## config.mk

```make
export PLATFORM = asap7
export DESIGN_NAME = uart_core_cfg
export DESIGN_NICKNAME = d
export VERILOG_FILES = /design/src/rtl/uart_core_cfg.sv
export SDC_FILE = /design/constraint.sdc
export NUM_CORES = 1
export LEC_CHECK = 0
export BUFFER_PORTS_ARGS = -buffer_cell BUFx2_ASAP7_75t_R
export CORE_MARGIN = 1
export CORE_UTILIZATION = 55
export CORNER = BC
export DETAILED_ROUTE_END_ITERATION = 12
export PLACE_DENSITY = 0.75
export SLEW_MARGIN = 20
export SYNTH_ARGS = -nofsm -noshare
export SYNTH_HDL_FRONTEND = slang
export SYNTH_SLANG_ARGS = --single-unit
```

## constraint.sdc

```tcl
# times in ps, capacitances in fF
create_clock -name clk -period 255 [get_ports clk]
set_input_delay 25.5 -clock clk [delete_from_list [all_inputs] [get_ports clk]]
set_output_delay 25.5 -clock clk [all_outputs]
set_load 10 [all_outputs]
```

## src/rtl/uart_core_cfg.sv

```systemverilog
// uart_core_cfg: full-duplex UART with configurable framing and oversampled, majority-voted RX
module uart_core_cfg #(
    parameter int CLOCK_FREQUENCY = 100_000_000,
    parameter int BAUD_RATE       = 115_200,
    parameter int DATA_BITS       = 8,
    parameter int PARITY          = 0,
    parameter int STOP_BITS       = 1,
    parameter int OVERSAMPLE      = 16
) (
    input  logic                 clk,
    input  logic                 rst_in,
    input  logic [DATA_BITS-1:0] tx_data_in,
    input  logic                 tx_valid_in,
    output logic                 tx_ready_out,
    output logic                 tx_serial_out,
    output logic                 tx_done_out,
    input  logic                 rx_serial_in,
    output logic [DATA_BITS-1:0] rx_data_out,
    output logic                 rx_valid_out,
    output logic                 rx_parity_err_out,
    output logic                 rx_frame_err_out
);
    localparam int OS_RAW = CLOCK_FREQUENCY / (BAUD_RATE * OVERSAMPLE);
    localparam int OS_DIV = OS_RAW < 1 ? 1 : OS_RAW;
    localparam int BIT_CLKS = OVERSAMPLE * OS_DIV;
    localparam int DW = $clog2(OS_DIV + 1);
    localparam int CW = $clog2(BIT_CLKS + 1);
    localparam int OW = $clog2(OVERSAMPLE + 1);
    localparam int H = OVERSAMPLE / 2;
    localparam logic HAS_PAR = PARITY != 0;
    localparam logic ODD = PARITY == 1;

    logic [DW-1:0] div_cnt;
    logic os_tick;
    assign os_tick = div_cnt == DW'(OS_DIV - 1);
    always_ff @(posedge clk)
        div_cnt <= (rst_in || os_tick) ? '0 : div_cnt + 1'b1;

    typedef enum logic [2:0] {TX_IDLE, TX_START, TX_DATA, TX_PAR, TX_STOP} tx_state_t;
    tx_state_t tx_state, tx_next;
    logic [CW-1:0] tx_cnt, tx_cnt_n;
    logic [3:0] tx_idx, tx_idx_n;
    logic [DATA_BITS-1:0] tx_shift, tx_shift_n;
    logic tx_par, tx_par_n, tx_line, tx_line_n, tx_bit_end;

    assign tx_bit_end = tx_cnt == CW'(BIT_CLKS - 1);
    assign tx_ready_out = tx_state == TX_IDLE && !rst_in;
    assign tx_done_out = tx_state == TX_STOP && tx_bit_end && tx_idx == 4'(STOP_BITS - 1);
    assign tx_serial_out = tx_line;

    always_ff @(posedge clk) begin
        if (rst_in) begin
            tx_state <= TX_IDLE;
            tx_cnt   <= '0;
            tx_idx   <= '0;
            tx_shift <= '0;
            tx_par   <= 1'b0;
            tx_line  <= 1'b1;
        end else begin
            tx_state <= tx_next;
            tx_cnt   <= tx_cnt_n;
            tx_idx   <= tx_idx_n;
            tx_shift <= tx_shift_n;
            tx_par   <= tx_par_n;
            tx_line  <= tx_line_n;
        end
    end

    // tx_line is registered one step ahead so the pin changes exactly on bit boundaries
    always_comb begin
        tx_next    = tx_state;
        tx_cnt_n   = tx_bit_end ? '0 : tx_cnt + 1'b1;
        tx_idx_n   = tx_idx;
        tx_shift_n = tx_shift;
        tx_par_n   = tx_par;
        tx_line_n  = tx_line;
        case (tx_state)
            TX_IDLE: begin
                tx_cnt_n = '0;
                if (tx_valid_in && tx_ready_out) begin
                    tx_next    = TX_START;
                    tx_shift_n = tx_data_in;
                    tx_par_n   = (^tx_data_in) ^ ODD;
                    tx_line_n  = 1'b0;
                end
            end
            TX_START: if (tx_bit_end) begin
                tx_next   = TX_DATA;
                tx_idx_n  = '0;
                tx_line_n = tx_shift[0];
            end
            TX_DATA: if (tx_bit_end) begin
                if (tx_idx == 4'(DATA_BITS - 1)) begin
                    tx_next   = HAS_PAR ? TX_PAR : TX_STOP;
                    tx_idx_n  = '0;
                    tx_line_n = HAS_PAR ? tx_par : 1'b1;
                end else begin
                    tx_idx_n   = tx_idx + 1'b1;
                    tx_shift_n = tx_shift >> 1;
                    tx_line_n  = tx_shift[1];
                end
            end
            TX_PAR: if (tx_bit_end) begin
                tx_next   = TX_STOP;
                tx_idx_n  = '0;
                tx_line_n = 1'b1;
            end
            TX_STOP: if (tx_bit_end) begin
                tx_next  = tx_done_out ? TX_IDLE : TX_STOP;
                tx_idx_n = tx_idx + 1'b1;
            end
            default: tx_next = TX_IDLE;
        endcase
    end

    typedef enum logic [2:0] {RX_IDLE, RX_START, RX_DATA, RX_PAR, RX_STOP} rx_state_t;
    rx_state_t rx_state, rx_next;
    logic [1:0] rx_sync;
    logic rx_s, rx_prev;
    logic [OW-1:0] os_cnt, os_cnt_n;
    logic [3:0] rx_idx, rx_idx_n;
    logic [DATA_BITS-1:0] rx_shift, rx_shift_n;
    logic s0, s1, s0_n, s1_n, rx_perr, rx_perr_n;
    logic maj, resolve, rx_bit_end, deliver;

    assign rx_s = rx_sync[1];
    assign maj = (s0 & s1) | (s0 & rx_s) | (s1 & rx_s);
    assign resolve = os_tick && os_cnt == OW'(H);
    assign rx_bit_end = os_tick && os_cnt == OW'(OVERSAMPLE - 1);

    always_ff @(posedge clk) begin
        if (rst_in) begin
            rx_state          <= RX_IDLE;
            rx_sync           <= 2'b11;
            rx_prev           <= 1'b1;
            os_cnt            <= '0;
            rx_idx            <= '0;
            rx_shift          <= '0;
            s0                <= 1'b1;
            s1                <= 1'b1;
            rx_perr           <= 1'b0;
            rx_data_out       <= '0;
            rx_valid_out      <= 1'b0;
            rx_parity_err_out <= 1'b0;
            rx_frame_err_out  <= 1'b0;
        end else begin
            rx_state     <= rx_next;
            rx_sync      <= {rx_sync[0], rx_serial_in};
            rx_prev      <= rx_s;
            os_cnt       <= os_cnt_n;
            rx_idx       <= rx_idx_n;
            rx_shift     <= rx_shift_n;
            s0           <= s0_n;
            s1           <= s1_n;
            rx_perr      <= rx_perr_n;
            rx_valid_out <= deliver;
            if (deliver) begin
                rx_data_out       <= rx_shift;
                rx_parity_err_out <= rx_perr;
                rx_frame_err_out  <= !maj;
            end
        end
    end

    // s0/s1 hold the first two votes; the third is the live sample at the resolve tick
    always_comb begin
        rx_next    = rx_state;
        os_cnt_n   = rx_bit_end ? '0 : os_cnt + OW'(os_tick);
        s0_n       = (os_tick && os_cnt == OW'(H - 2)) ? rx_s : s0;
        s1_n       = (os_tick && os_cnt == OW'(H - 1)) ? rx_s : s1;
        rx_idx_n   = rx_idx;
        rx_shift_n = rx_shift;
        rx_perr_n  = rx_perr;
        deliver    = 1'b0;
        case (rx_state)
            RX_IDLE: begin
                os_cnt_n = '0;
                if (rx_prev && !rx_s) begin
                    rx_next   = RX_START;
                    rx_perr_n = 1'b0;
                end
            end
            RX_START: begin
                if (resolve && maj)
                    rx_next = RX_IDLE;
                else if (rx_bit_end) begin
                    rx_next  = RX_DATA;
                    rx_idx_n = '0;
                end
            end
            RX_DATA: begin
                if (resolve)
                    rx_shift_n = {maj, rx_shift[DATA_BITS-1:1]};
                if (rx_bit_end) begin
                    rx_idx_n = rx_idx + 1'b1;
                    if (rx_idx == 4'(DATA_BITS - 1))
                        rx_next = HAS_PAR ? RX_PAR : RX_STOP;
                end
            end
            RX_PAR: begin
                if (resolve)
                    rx_perr_n = maj ^ (^rx_shift) ^ ODD;
                if (rx_bit_end)
                    rx_next = RX_STOP;
            end
            RX_STOP: if (resolve) begin
                deliver = 1'b1;
                rx_next = RX_IDLE;
            end
            default: rx_next = RX_IDLE;
        endcase
    end
endmodule

```

==> results by stage, run 1 <==
Worst setup path:
- Data on the critical path is required at its endpoint by between 200 and 250 ps.
- The maximum net fanout on the critical path is 2.
- The reg-to-reg setup timing slack is 27 ps.
- The length in cells of the worst reg-to-reg path is 7.
- The worst setup path category is reg2out.
- The arrival time of data at the critical path endpoint is 222 ps.
- The endpoint identified for the worst register-to-register timing path is tx_state[2].
- The start of the worst register-to-register path is tx_cnt[4].
- STA classifies the critical path endpoint as an output port.
- The startpoint type of the worst setup path is a flip-flop.

Route:
- Dividing the detail-routed wire length by the instance count gives 1.55 um.
- For this run, design rule violations remaining after detail routing come to 0.
- The length of the first detailed-routing pass in iterations is 3.
- The overall routed net length is 777 um.
- The count of nets left with antenna violations once routing finished came out at 0.
- The number of vias per cell is 6.60.
- The via count of the routed design is between 3000 and 4000.
- After the first detailed-routing iteration, the DRC count stood at 78.

CTS:
- TritonCTS built the clock tree.
- The CTS sink count is 69.
- The source-to-sink clock delay at the later pin of the worst-skew pair is 46 ps.
- The root buffer cell is BUFx2.
- The clock transition at the register clock pins on the worst setup and hold paths after CTS is 24 ps.
- TritonCTS created 9 clock buffers.
- The longest clock path from root to sink contains 2 buffers.
- The total number of H-tree levels is 3.

Min path:
- The startpoint identified for the worst hold timing path is rx_serial_in.
- The worst hold path passes through 3 cells.
- The worst hold-check path type is in2reg.
- The endpoint of the worst hold-timing path is rx_sync[0].

Yosys:
- Synthesis produced a netlist with a net count of 408.
- The sequential area share after synthesis is 0.403.
- Each instance of the synthesized netlist takes up on average 0.126 um^2.
- Counting distinct cell types in the post-synthesis netlist gives 32.
- The post-synthesis instance total is 396.
- The area of the mapped netlist is roughly 50 um^2.
- The flip-flop and latch count after synthesis is 69.
- The total number of yosys warnings is 1.

Floorplanning:
- The standard-cell row count is 34.
- The die covers about 130 um^2.
- The starting density of the core is 0.576.
- Measured along the x axis, the die boundary spans roughly 12 um.
- During I/O placement, the number of pins put on the boundary was 26.
- The die height is 11.5 um.
- The area of the placeable core is 86.8 um^2.

Place:
- At the end of routability-driven placement, the weighted congestion stood at 0.541.
- After legalization and detailed placement, the total HPWL measured 569 um.
- The placed instances occupy a cell area of 52.8 um^2.
- During placement, the flow inserted port buffers numbering 25.

Finish:
- With fillers left out, the area of the finished cells amounts to 55.1 um^2.
- The repair_antennas step left the layout with diodes totalling 0.
- Compared with the post-synthesis result, the final layout area differs by 10.4%.
- At the end of the flow the core is filled with cells to 0.636.
- The share of layout cells above drive strength 1 is 0.307.
- For this run, the post-layout net count is 440.

STA:
- In this run the tightest slew margin relative to its limit is 0.637.
- Hold timing on the final database bottoms out at a slack of 4.81 ps.
- Static timing analysis puts the maximum clock frequency at 4040 MHz.
- The clock arrives with 3.73 ps of skew.
- Setup repair after global routing left no endpoint under its margin.
- Setup total negative slack on the finished layout was measured at 0 ps.
- The minimum clock period after layout is 248 ps.
- The final number of setup-violating endpoints is 0.
- The number of slew-limit violations in the final report is 0.
- The number of hold-slack violations in the final timing report is 0.
- At the pin with the least slew margin, the transition time is about 120 ps.
- The portion of the clock cycle consumed by the worst path in the final layout is 0.972.

Pwr:
- The overall power of the completed layout is 1.02 mW.
- Power spread over the standard cell area amounts to between 15000 and 20000 mW/mm^2.
- Across the VDD grid, the largest voltage drop is 0.00827 V.
- The static leakage is 36.2 nW.

Global route:
- The via count of the first global-routing pass is approximately 3100.
- The residual overflow from global routing is 0.
- Entering global routing, the biggest net connects 25 pins.
- Across every metal layer, demand over resource in global routing totals 0.0744.
- The first-pass GRT wire length is around 1300 um.

Flow run:
- Across the run, the number of max-cap violations was 0.

Status:
- The run finished with clean final reports.
## metrics by stage
step | instances | setup slack [ps]
2_1_floorplan | 396 | 21.9
3_3_place_gp | 479 | 23.7
3_5_place_dp | 479 | 19.5
4_1_cts | 500 | 1.75
5_1_grt | 501 | 0.263
6_report | 501 | 7.21
## timing repair
item                                    CTS  global route
resized for setup                         1             2
pin swaps                                 1             0
setup buffers                             3             1
endpoints found under the setup margin    1             1
hold buffers                              2             0
hold endpoints to repair                  2             0
## placed cells by master, fill, tap and decap left out, types with 2 or more instances in the layout
cell type / synthesis / final
AND2x2: 14 / 14
AND3x1: 30 / 30
AND4x1: 3 / 3
AND5x1: 3 / 3
AO21x1: 26 / 26
AO32x1: 3 / 3
AOI21x1: 12 / 12
BUFx12: 0 / 3
BUFx2: 11 / 35
BUFx3: 2 / 11
BUFx4f: 1 / 4
DFFHQNx1: 69 / 69
INVx1: 53 / 53
NAND2x1: 49 / 49
NOR2x1: 22 / 22
OA211x2: 28 / 28
OA21x2: 9 / 9
OAI21x1: 6 / 6
OR2x2: 7 / 7
OR2x4: 2 / 2
OR3x1: 14 / 14
OR4x1: 6 / 6
OR5x1: 3 / 2
XNOR2x2: 9 / 9
XOR2x2: 5 / 5
## worst max path at each step
stage | start | depth (start not counted) | slack, ps | end
after global placement | tx_cnt[2] | 6 | 24 | tx_state[2]
after detailed placement | tx_cnt[2] | 6 | 20 | tx_state[2]
after floorplan | tx_cnt[0] | 8 | 22 | tx_shift[5]
final | tx_cnt[4] | 5 | 7 | tx_done_out
after CTS | tx_cnt[4] | 5 | 2 | tx_done_out
after global routing | tx_cnt[4] | 5 | 0.3 | tx_done_out
## critical path, stage by stage (launching register included)
cell      delay, ps
DFFHQNx1         42
OR5x1            38
OR5x2            42
NOR2x1           13
AND3x1           21
BUFx4f           19
## synthesized netlist by cell type, drive strengths merged
cell type / count / area (um^2)
DFFHQN: 69 / 20.1
INV: 53 / 2.32
NAND2: 49 / 4.29
AND3: 30 / 2.62
OA211: 28 / 3.27
AO21: 26 / 2.27
NOR2: 22 / 1.92
BUF: 17 / 1.56
OR3: 15 / 1.36
AND2: 14 / 1.22
AOI21: 12 / 1.40
OR2: 10 / 1.02
OA21: 9 / 0.919
XNOR2: 9 / 1.44
OAI21: 6 / 0.700
OR4: 6 / 0.612
XOR2: 5 / 0.802
AND5: 4 / 0.642
AND4: 3 / 0.306
AO32: 3 / 0.350
OR5: 3 / 0.350
AO221: 1 / 0.146
AOI211: 1 / 0.175
MAJ: 1 / 0.131
## sequential cells by signal, summed over array words and instances (netlist names), 2 cells and up
name         flops
div_cnt          6
rx_sync          2
tx_idx           4
tx_shift         8
rx_state         3
rx_data_out      8
os_cnt           5
rx_idx           4
tx_state         3
rx_shift         8
tx_cnt          10
## power breakdown
part / switching [mW] / internal, mW
logic: 0.134 / 0.120
clock network: 0.146 / 0.156
registers: 0.0221 / 0.445
## cell families after synthesis
family | count (synthesis) | synth area share
buf+inv | 70 | 0.0776
flops | 69 | 0.403
fa+ha+maj | 1 | 0.00263
simple gates | 156 | 0.287
xor+xnor | 14 | 0.0450
compound gates | 86 | 0.185
## metal layers
layer | GRT usage | wire (um) | part of all wire
M2 | 0.169 | 322 | 0.41
M3 | 0.148 | 387 | 0.50
M4 | 0.0221 | 42 | 0.054
M5 | 0.0235 | 25 | 0.032
M6 | 0 | 0 | 0
M7 | 0 | 0 | 0
## final cells by class
type                            count  area, um^2
Fill cell                         452        31.6
Multi-Input combinational cell    257        26.0
Sequential cell                    69        20.1
Timing Repair Buffer               38        2.97
Inverter                           53        2.32
Tap cell                           68        1.98
Clock buffer                       15        1.71
Clock inverter                      1      0.0729
No activity file was read; power rests on OpenSTA's default activity.
==> inputs of run 2 (changes only) <==
--- a/config.mk
+++ b/config.mk
@@ -6,6 +6,7 @@
 export NUM_CORES = 1
 export LEC_CHECK = 0
 export BUFFER_PORTS_ARGS = -buffer_cell BUFx2_ASAP7_75t_R
+export CAP_MARGIN = 20
 export CORE_MARGIN = 1
 export CORE_UTILIZATION = 55
 export CORNER = BC
==> constraint.sdc (replaced) <==
# times in ps, capacitances in fF
create_clock -name clk -period 255 [get_ports clk]
set_input_delay 12.75 -clock clk [delete_from_list [all_inputs] [get_ports clk]]
set_output_delay 12.75 -clock clk [all_outputs]
set_load 10 [all_outputs]
==> run 2 against run 1 <==
Count of clock-buffer cells in the layout decreased by 1. Fmax increased by 1.5%. Sequential share of layout area decreased by 0.20 points. Clock power decreased by 14%. Clock skew increased by 0.21 ps. Utilization increased by 0.35 points. Die area unchanged. First-iteration DRC count increased by 18%. Register-to-register slack got worse by 2 ps. Largest cell class unchanged. Critical endpoint unchanged. Worst hold slack improved by 5.2 ps. Sequential cell count unchanged. Largest power group unchanged.
==> results by stage, run 2 (same netlist as run 1, synthesis figures left out) <==
Worst setup path:
- The startpoint type of the worst setup path is a flip-flop (unchanged).
- The endpoint kind of the worst setup timing path is an output port (unchanged).
- The start of the worst register-to-register path is tx_cnt[1] (was tx_cnt[4]).
- The arrival time of data at the critical path endpoint is 231 ps (was 222 ps).
- The terminus of the critical flop-to-flop path was tx_idx[2] (was tx_state[2]).
- The reg-to-reg setup timing slack was 25 ps (was 27 ps).
- The library cell contributing the largest single delay on the critical path is DFFHQNx1 (unchanged).
- The data required time of the critical path came to 242 ps (was 230 ps).
- The length in cells of the worst reg-to-reg path is 7 (unchanged).
- Chain of cells forming the critical path: OR5x1 -> OR5x2 -> NOR2x1 -> AND3x1 -> BUFx3 (was OR5x1 -> OR5x2 -> NOR2x1 -> AND3x1 -> BUFx4f).
- The peak per-stage delay on the critical path is 49 ps (was 42 ps).
- The top cell family by delay on the critical path is simple AND/OR/NAND/NOR gates (unchanged).
- The number of buffers and inverters on the critical path is 1 (unchanged).
- The maximum net fanout on the critical path is 4 (was 2).
- The worst setup path category was reg2out (unchanged).

Route:
- The final antenna-violating net count is 0 (unchanged).
- The routed length per instance is 1.48 um (was 1.55 um).
- The number of vias per cell is 6.50 (was 6.60).
- The length of the first detailed-routing pass in iterations is 2 (was 3).
- The overall routed net length was 751 um (was 777 um).
- The number of DRC violations after detailed routing came to 0 (unchanged).
- The starting DRC count in detailed routing is 92 (was 78).
- The via count of the routed design is 3301 (was 3305).

CTS:
- The root buffer cell is BUFx2 (unchanged).
- The clock transition at the register clock pins on the worst setup and hold paths after CTS is 25 ps (was 24 ps).
- The source-to-sink clock delay at the later pin of the worst-skew pair was 45 ps (was 46 ps).
- The CTS sink count is 69 (unchanged).
- The TritonCTS buffer count is 9 (unchanged).
- The clock tree from TritonCTS is built (unchanged).
- The number of buffers on the longest clock path is 2 (unchanged).
- The total number of H-tree levels was 3 (unchanged).

Status:
- Result of the run: finished, final reports clean (unchanged).

Min path:
- The endpoint of the worst hold-timing path is rx_sync[0] (unchanged).
- The startpoint of the most critical hold path is rst_in (was rx_serial_in).
- The worst hold-check path type is in2reg (unchanged).
- The number of instances on the worst hold path is 4 (was 3).

Finish:
- The final non-filler cell total is 508 (was 501).
- The flip-flop count of the largest register after layout came to 10 (unchanged).
- The most common library cell in the layout ignoring fill and taps is DFFHQNx1 (unchanged).
- The multi-input gate area in the final layout is 26.0 um^2 (unchanged).
- The final core utilization is 0.639 (was 0.636).
- The synthesis-to-finish area growth came to 11.0% (was 10.4%).
- The fill cell total of the finished layout is 442 (was 452).
- The combined flip-flop and latch cell area was 20.1 um^2 (unchanged).
- Commonest non-fill, non-tap cells in the layout: 69 x DFFHQNx1, 53 x INVx1, 49 x NAND2x1, 47 x BUFx2, 30 x AND3x1 (was 69 x DFFHQNx1, 53 x INVx1, 49 x NAND2x1, 35 x BUFx2, 30 x AND3x1).
- The net count reported at finish is 449 (was 440).
- The antenna diode count is 0 (unchanged).
- The register with the most flip-flops is tx_cnt (unchanged).
- The share of layout cells above drive strength 1 is 0.318 (was 0.307).

Floorplanning:
- The number of top-level design ports is 26 (unchanged).
- The die height is 11.5 um (unchanged).
- The area enclosed by the die boundary was 133 um^2 (unchanged).
- The standard-cell row count came to 34 (unchanged).
- The die extent in x is 11.5 um (unchanged).
- The area of the placeable core came to 86.8 um^2 (unchanged).
- The starting density of the core came to 0.576 (unchanged).

STA:
- The timing-limited maximum frequency was 4100 MHz (was 4040 MHz).
- The minimum clock period after layout is 244 ps (was 248 ps).
- The relative slew slack is 0.712 (was 0.637).
- The number of slew-limit violations in the final report is 0 (unchanged).
- The worst hold slack is 10.0 ps (was 4.81 ps).
- The final-layout setup total negative slack was 0 ps (unchanged).
- The number of hold-slack violations in the final timing report was 0 (unchanged).
- Setup repair after global routing missed its margin: false (unchanged).
- The transition at the pin with the smallest max-transition slack came to 92.2 ps (was 116 ps).
- The portion of the clock cycle consumed by the worst path in the final layout was 0.957 (was 0.972).
- The final number of setup-violating endpoints came to 0 (unchanged).
- The worst-case clock skew is 3.94 ps (was 3.73 ps).

Pwr:
- The maximum ir drop on the vdd rail was 0.00712 V (was 0.00827 V).
- The sequential group share of total power is 0.476 (was 0.457).
- The power spent charging and discharging nets came to 0.292 mW (was 0.302 mW).
- The cell-internal power is 0.691 mW (was 0.721 mW).
- The net switching fraction of the power is 0.297 (was 0.295).
- The clock network power share is 0.264 (was 0.295).
- The static leakage is 36.1 nW (was 36.2 nW).
- The power per cell area is 17700 mW/mm^2 (was 18600 mW/mm^2).
- The combinational group share of total power is 0.260 (was 0.248).

Global route:
- The maximum number of pins on one net before global-route repair came to 28 (was 25).
- The via count of the first global-routing pass came to 3129 (was 3121).
- The M3 track utilization from global routing is 0.144 (was 0.148).
- The residual overflow from global routing is 0 (unchanged).
- The first-pass GRT wire length is 1320 um (was 1330 um).
- The total routing usage reported by global routing came to 0.0726 (was 0.0744).
- The M2 global-route usage came to 0.165 (was 0.169).
- The most crowded layer after global routing is M2 (unchanged).
- The M4 global-route usage is 0.0251 (was 0.0221).

Place:
- The weighted congestion at the end of routability-driven global placement is 0.535 (was 0.541).
- The total instance count after detailed placement was 479 (unchanged).
- The number of I/O port buffers is 25 (unchanged).
- The placed wire-length estimate after detailed placement is 543 um (was 569 um).

Flow run:
- The number of max-capacitance violations reported was 0 (unchanged).
## run 2: repair_timing
action                                  4_1_cts  5_1_grt
setup buffers                                 0        2
endpoints found under the setup margin        1        1
hold endpoints to repair                      8        1
pin swaps                                     0        1
hold buffers                                 11        2
resized for setup                             1        1
## run 2: worst max path at each step
stage | from | to | slack, ps | cells past startpoint
2_1_floorplan | tx_cnt[0] | tx_shift[5] | 22 | 8
3_3_place_gp | tx_cnt[1] | tx_state[2] | 33 | 6
3_5_place_dp | tx_cnt[1] | tx_state[2] | 29 | 6
4_1_cts | tx_cnt[1] | tx_done_out | 0.4 | 5
5_1_grt | tx_cnt[1] | tx_done_out | 3 | 5
6_report | tx_cnt[1] | tx_done_out | 11 | 5
## run 2: power by group through the flow
stage                     Clock (mW)  Sequential, mW  Combinational, mW
final                          0.259           0.468              0.255
after global routing           0.274           0.470              0.267
after CTS                      0.262           0.468              0.254
after detailed placement           0           0.485              0.250
after global placement             0           0.485              0.248
after floorplan                    0           0.482              0.236
## run 2: stage by stage
stage               cell area [um^2]  power (mW)  setup WS (ps)
floorplan                       50.0       0.718           21.9
global placement                52.9       0.734           32.5
detailed placement              52.9       0.735           29.0
CTS                             55.1       0.985          0.414
global route                    55.4        1.01           3.11
finish                          55.4       0.983           10.9
## run 2: final cells by class
cell class              instances  area share
multi-input cells             257       0.468
flip-flops and latches         69       0.363
repair buffers                 47      0.0655
inverters                      53      0.0418
well taps                      68      0.0358
clock buffers                  14      0.0258
## run 2: worst register-to-register path, delay by kind of cell (launching register included)
family,cells,stage delay (ps)
buf+inv,1,17
simple gates,4,124
flops,1,49
compound gates,2,28
## run 2: layer usage
layer / wire, um / vias up
M7: 0 / -
M6: 0 / 0
M5: 24 / 0
M4: 40 / 27
M3: 377 / 122
M2: 309 / 1743
M1: - / 1409
==> inputs of run 3 (changes only) <==
--- a/config.mk
+++ b/config.mk
@@ -5,13 +5,14 @@
 export SDC_FILE = /design/constraint.sdc
 export NUM_CORES = 1
 export LEC_CHECK = 0
+export ABC_AREA = 1
 export BUFFER_PORTS_ARGS = -buffer_cell BUFx2_ASAP7_75t_R
 export CAP_MARGIN = 20
 export CORE_MARGIN = 1
 export CORE_UTILIZATION = 55
 export CORNER = BC
 export DETAILED_ROUTE_END_ITERATION = 12
-export PLACE_DENSITY = 0.75
+export PLACE_DENSITY = 0.72
 export SLEW_MARGIN = 20
 export SYNTH_ARGS = -nofsm -noshare
 export SYNTH_HDL_FRONTEND = slang
==> run 3 against run 2 <==
Global-route usage about the same. Sequential power up 7.1%. Sequential share of layout area down 3.6 points. Clock power down 5%. Largest cell class unchanged. Via count up 6.5%.
==> results by stage, run 3 <==
Status:
- Result of the run: finished, final reports clean (unchanged).

STA:
- The final-layout setup total negative slack is 0 ps (unchanged).
- The worst-case clock skew is 4.00 ps (was 3.94 ps).
- The minimum clock period after layout was 236 ps (was 244 ps).
- The transition at the pin with the smallest max-transition slack is 97.7 ps (was 92.2 ps).
- The number of hold-slack violations in the final timing report came to 0 (unchanged).
- Setup repair after global routing missed its margin: false (unchanged).
- The relative slew slack is 0.695 (was 0.712).
- The portion of the clock cycle consumed by the worst path in the final layout is 0.925 (was 0.957).
- The timing-limited maximum frequency came to 4240 MHz (was 4100 MHz).
- The final number of setup-violating endpoints is 0 (unchanged).
- The number of slew-limit violations in the final report is 0 (unchanged).

Yosys:
- Largest cells by area after synthesis: DFFHQNx1 36%, AOI21x1 8.5%, NOR2x1 6.1% (was DFFHQNx1 40%, NAND2x1 8.6%, OA211x2 6.5%).
- The area of the mapped netlist was 56.3 um^2 (was 50.0 um^2).
- Top cell types by occurrence after synthesis: 69 x DFFHQNx1, 67 x INVx1, 41 x AOI21x1 (was 69 x DFFHQNx1, 53 x INVx1, 49 x NAND2x1).
- The share of flip-flops with an asynchronous set or reset after synthesis is 0 (unchanged).
- The distinct cell type count of the synthesized netlist is 31 (was 32).
- The sequential area share after synthesis came to 0.357 (was 0.403).
- The flip-flop and latch count after synthesis is 69 (unchanged).
- The net count of the mapped netlist is 463 (was 408).
- The largest family of logic cells by synthesized area is simple AND/OR/NAND/NOR gates (unchanged).
- The top cell type's share of synthesized area is 0.357 (was 0.403).
- The xor and xnor fraction of the mapped netlist area is 0.0285 (was 0.0450).
- The mean post-synth cell area is 0.125 um^2 (was 0.126 um^2).
- The post-synthesis instance total came to 451 (was 396).
- The adder-cell share of the synthesized area came to 0 (was 0.00263).
- The simple-gate share of the synthesized area is 0.303 (was 0.287).
- The total number of yosys warnings came to 1 (unchanged).
- The compound-cell area share of the yosys netlist is 0.225 (was 0.185).
- The cell type contributing the most total cell area after synthesis is DFFHQNx1 (unchanged).
- The cell with the most instances after synthesis is DFFHQNx1 (unchanged).
- The most frequently used flop master after synthesis is DFFHQNx1 (unchanged).

Finish:
- The combined flip-flop and latch cell area is 20.1 um^2 (unchanged).
- The most common library cell in the layout ignoring fill and taps is DFFHQNx1 (unchanged).
- The final non-filler cell total was 569 (was 508).
- The flip-flop count of the largest register after layout is 10 (unchanged).
- The antenna diode count is 0 (unchanged).
- The register with the most flip-flops is tx_cnt (unchanged).
- The multi-input gate area in the final layout is 31.3 um^2 (was 26.0 um^2).
- The net count reported at finish is 504 (was 449).
- The fill cell total of the finished layout came to 547 (was 442).
- Commonest non-fill, non-tap cells in the layout: 69 x DFFHQNx1, 67 x INVx1, 48 x BUFx2, 41 x AOI21x1, 39 x NOR2x1 (was 69 x DFFHQNx1, 53 x INVx1, 49 x NAND2x1, 47 x BUFx2, 30 x AND3x1).
- The share of layout cells above drive strength 1 is 0.277 (was 0.318).
- The synthesis-to-finish area growth is 9.48% (was 11.0%).

Floorplanning:
- The standard-cell row count is 37 (was 34).
- The die extent in x is 12.1 um (was 11.5 um).
- The starting density of the core is 0.561 (was 0.576).
- The number of top-level design ports came to 26 (unchanged).
- The die height came to 12.1 um (was 11.5 um).
- The area of the placeable core is 100 um^2 (was 86.8 um^2).
- The area enclosed by the die boundary was 147 um^2 (was 133 um^2).

CTS:
- The clock tree from TritonCTS is built (unchanged).
- The number of setup buffers added after CTS came to 0 (unchanged).
- The CTS sink count is 69 (unchanged).
- The number of buffers on the longest clock path came to 2 (unchanged).
- The root buffer cell is BUFx2 (unchanged).
- The TritonCTS buffer count was 9 (unchanged).
- The clock transition at the register clock pins on the worst setup and hold paths after CTS is 23 ps (was 25 ps).
- The source-to-sink clock delay at the later pin of the worst-skew pair is 46 ps (was 45 ps).
- The total number of H-tree levels is 3 (unchanged).

Place:
- The total instance count after detailed placement is 541 (was 479).
- The number of I/O port buffers is 25 (unchanged).
- The weighted congestion at the end of routability-driven global placement is 0.520 (was 0.535).
- The placed wire-length estimate after detailed placement is 614 um (was 543 um).

Pwr:
- The sequential group share of total power is 0.419 (was 0.476).
- The cell-internal power came to 0.759 mW (was 0.691 mW).
- The static leakage came to 37.4 nW (was 36.1 nW).
- The net switching fraction of the power came to 0.365 (was 0.297).
- The combinational group share of total power is 0.374 (was 0.260).
- The power per cell area was 19400 mW/mm^2 (was 17700 mW/mm^2).
- The clock network power share is 0.207 (was 0.264).
- The power spent charging and discharging nets was 0.436 mW (was 0.292 mW).
- The maximum ir drop on the vdd rail is 0.0101 V (was 0.00712 V).

Global route:
- The maximum number of pins on one net before global-route repair was 36 (was 28).
- The total routing usage reported by global routing is 0.0722 (was 0.0726).
- The residual overflow from global routing is 0 (unchanged).
- The first-pass GRT wire length came to 1440 um (was 1320 um).
- The via count of the first global-routing pass is 3429 (was 3129).

Route:
- The overall routed net length is 807 um (was 751 um).
- The number of vias per cell is 6.18 (was 6.50).
- The final antenna-violating net count was 0 (unchanged).
- The routed length per instance is 1.42 um (was 1.48 um).
- The length of the first detailed-routing pass in iterations is 4 (was 2).
- The starting DRC count in detailed routing is 47 (was 92).
- The number of DRC violations after detailed routing is 0 (unchanged).
- The via count of the routed design is 3515 (was 3301).

Worst setup path:
- The data required time of the critical path is 242 ps (about the same).
- The library cell contributing the largest single delay on the critical path is DFFHQNx1 (unchanged).
- The endpoint kind of the worst setup timing path is an output port (unchanged).
- The peak per-stage delay on the critical path was 47 ps (was 49 ps).
- The startpoint type of the worst setup path is a flip-flop (unchanged).
- Chain of cells forming the critical path: NOR2x1 -> NAND2x2 -> NOR2x2 -> INVx3 -> NOR2x2 -> AND2x2 -> BUFx2 (was OR5x1 -> OR5x2 -> NOR2x1 -> AND3x1 -> BUFx3).
- The worst setup path category is reg2out (unchanged).
- The most numerous cell type found on the critical path is NOR2x2.
- The maximum net fanout on the critical path came to 6 (was 4).
- The arrival time of data at the critical path endpoint came to 223 ps (was 231 ps).

Flow run:
- The number of max-capacitance violations reported is 0 (unchanged).

Min path:
- The worst hold-check path type is in2reg (unchanged).
==> run 3: cell count changes after synthesis, sizes merged, moves of 8 or more <==
| cell | previous run | this run |
|---|---|---|
| INV | 53 | 76 |
| AOI21 | 12 | 41 |
| NOR2 | 22 | 51 |
| OA211 | 28 | 0 |
| NAND2 | 49 | 40 |
| OA21 | 9 | 17 |
| OAI21 | 6 | 29 |
| NAND3 | 0 | 11 |
| OR3 | 15 | 4 |
==> run 3: what timing repair did <==
item                      4_1_cts  5_1_grt
hold buffers                   13        1
resized for setup               0        0
hold endpoints to repair       12        1
==> run 3: critical path, delay by kind of cell, from the launching register on <==
family / cells / cell delay, ps
flops: 1 / 47
buf+inv: 2 / 39
simple gates: 5 / 88
==> run 3: layout make-up <==
cell class,count,share of cell area
inverter,76,0.0568
timing repair buffer,43,0.0518
clock buffer,14,0.0220
sequential,69,0.326
multi-input combinational,293,0.508
tap,74,0.0350
==> run 3: power by group through the flow <==
| stage | clock network, mW | logic [mW] | registers (mW) |
|---|---|---|---|
| after floorplan | 0 | 0.437 | 0.514 |
| after global placement | 0 | 0.438 | 0.518 |
| after detailed placement | 0 | 0.443 | 0.518 |
| after CTS | 0.252 | 0.449 | 0.501 |
| after global routing | 0.265 | 0.469 | 0.504 |
| final | 0.247 | 0.448 | 0.501 |
==> run 3: final timing paths <==
| path | from | to | slack, ps | depth (start not counted) |
|---|---|---|---|---|
| worst min register to register | rx_sync[0] | rx_sync[1] | 32 | 1 |
| worst min-delay path | tx_valid_in | tx_state[0] | 6 | 5 |
| worst max-delay path | tx_cnt[0] | tx_done_out | 19 | 7 |
| worst max register to register | os_cnt[0] | rx_parity_err_out | 34 | 6 |
==> run 3: logic make-up (layout without fill, tap and decap cells) <==
group,Yosys count,after routing
xor gates and xnor gates,10,10
DFF,69,69
buffers and inverters,89,133
and+or+nand+nor,168,168
AOI/OAI and AO/OA,115,115
==> run 3: through the flow <==
stage / setup slack, ps / power (mW) / hold slack (ps) / util / area (um^2)
6_report: 19.2 / 1.20 / 6.21 / 0.614 / 61.6
3_3_place_gp: 38.4 / 0.957 / 29.0 / 0.591 / 59.3
2_1_floorplan: 60.3 / 0.951 / 17.3 / - / 56.3
5_1_grt: 6.02 / 1.24 / 4.23 / 0.614 / 61.6
3_5_place_dp: 33.7 / 0.961 / 28.8 / 0.591 / 59.3
4_1_cts: 18.3 / 1.20 / 0.584 / 0.613 / 61.6
==> run 3: routing by layer <==
| layer | vias to the layer above | global-route usage | wire length [um] |
|---|---|---|---|
| M6 | 0 | 0 | 0 |
| M7 | - | 0 | 0 |
| M3 | 90 | 0.139 | 385 |
| M2 | 1874 | 0.172 | 368 |
| M5 | 0 | 0.0193 | 14 |
| M4 | 26 | 0.0216 | 39 |
| M1 | 1525 | - | - |
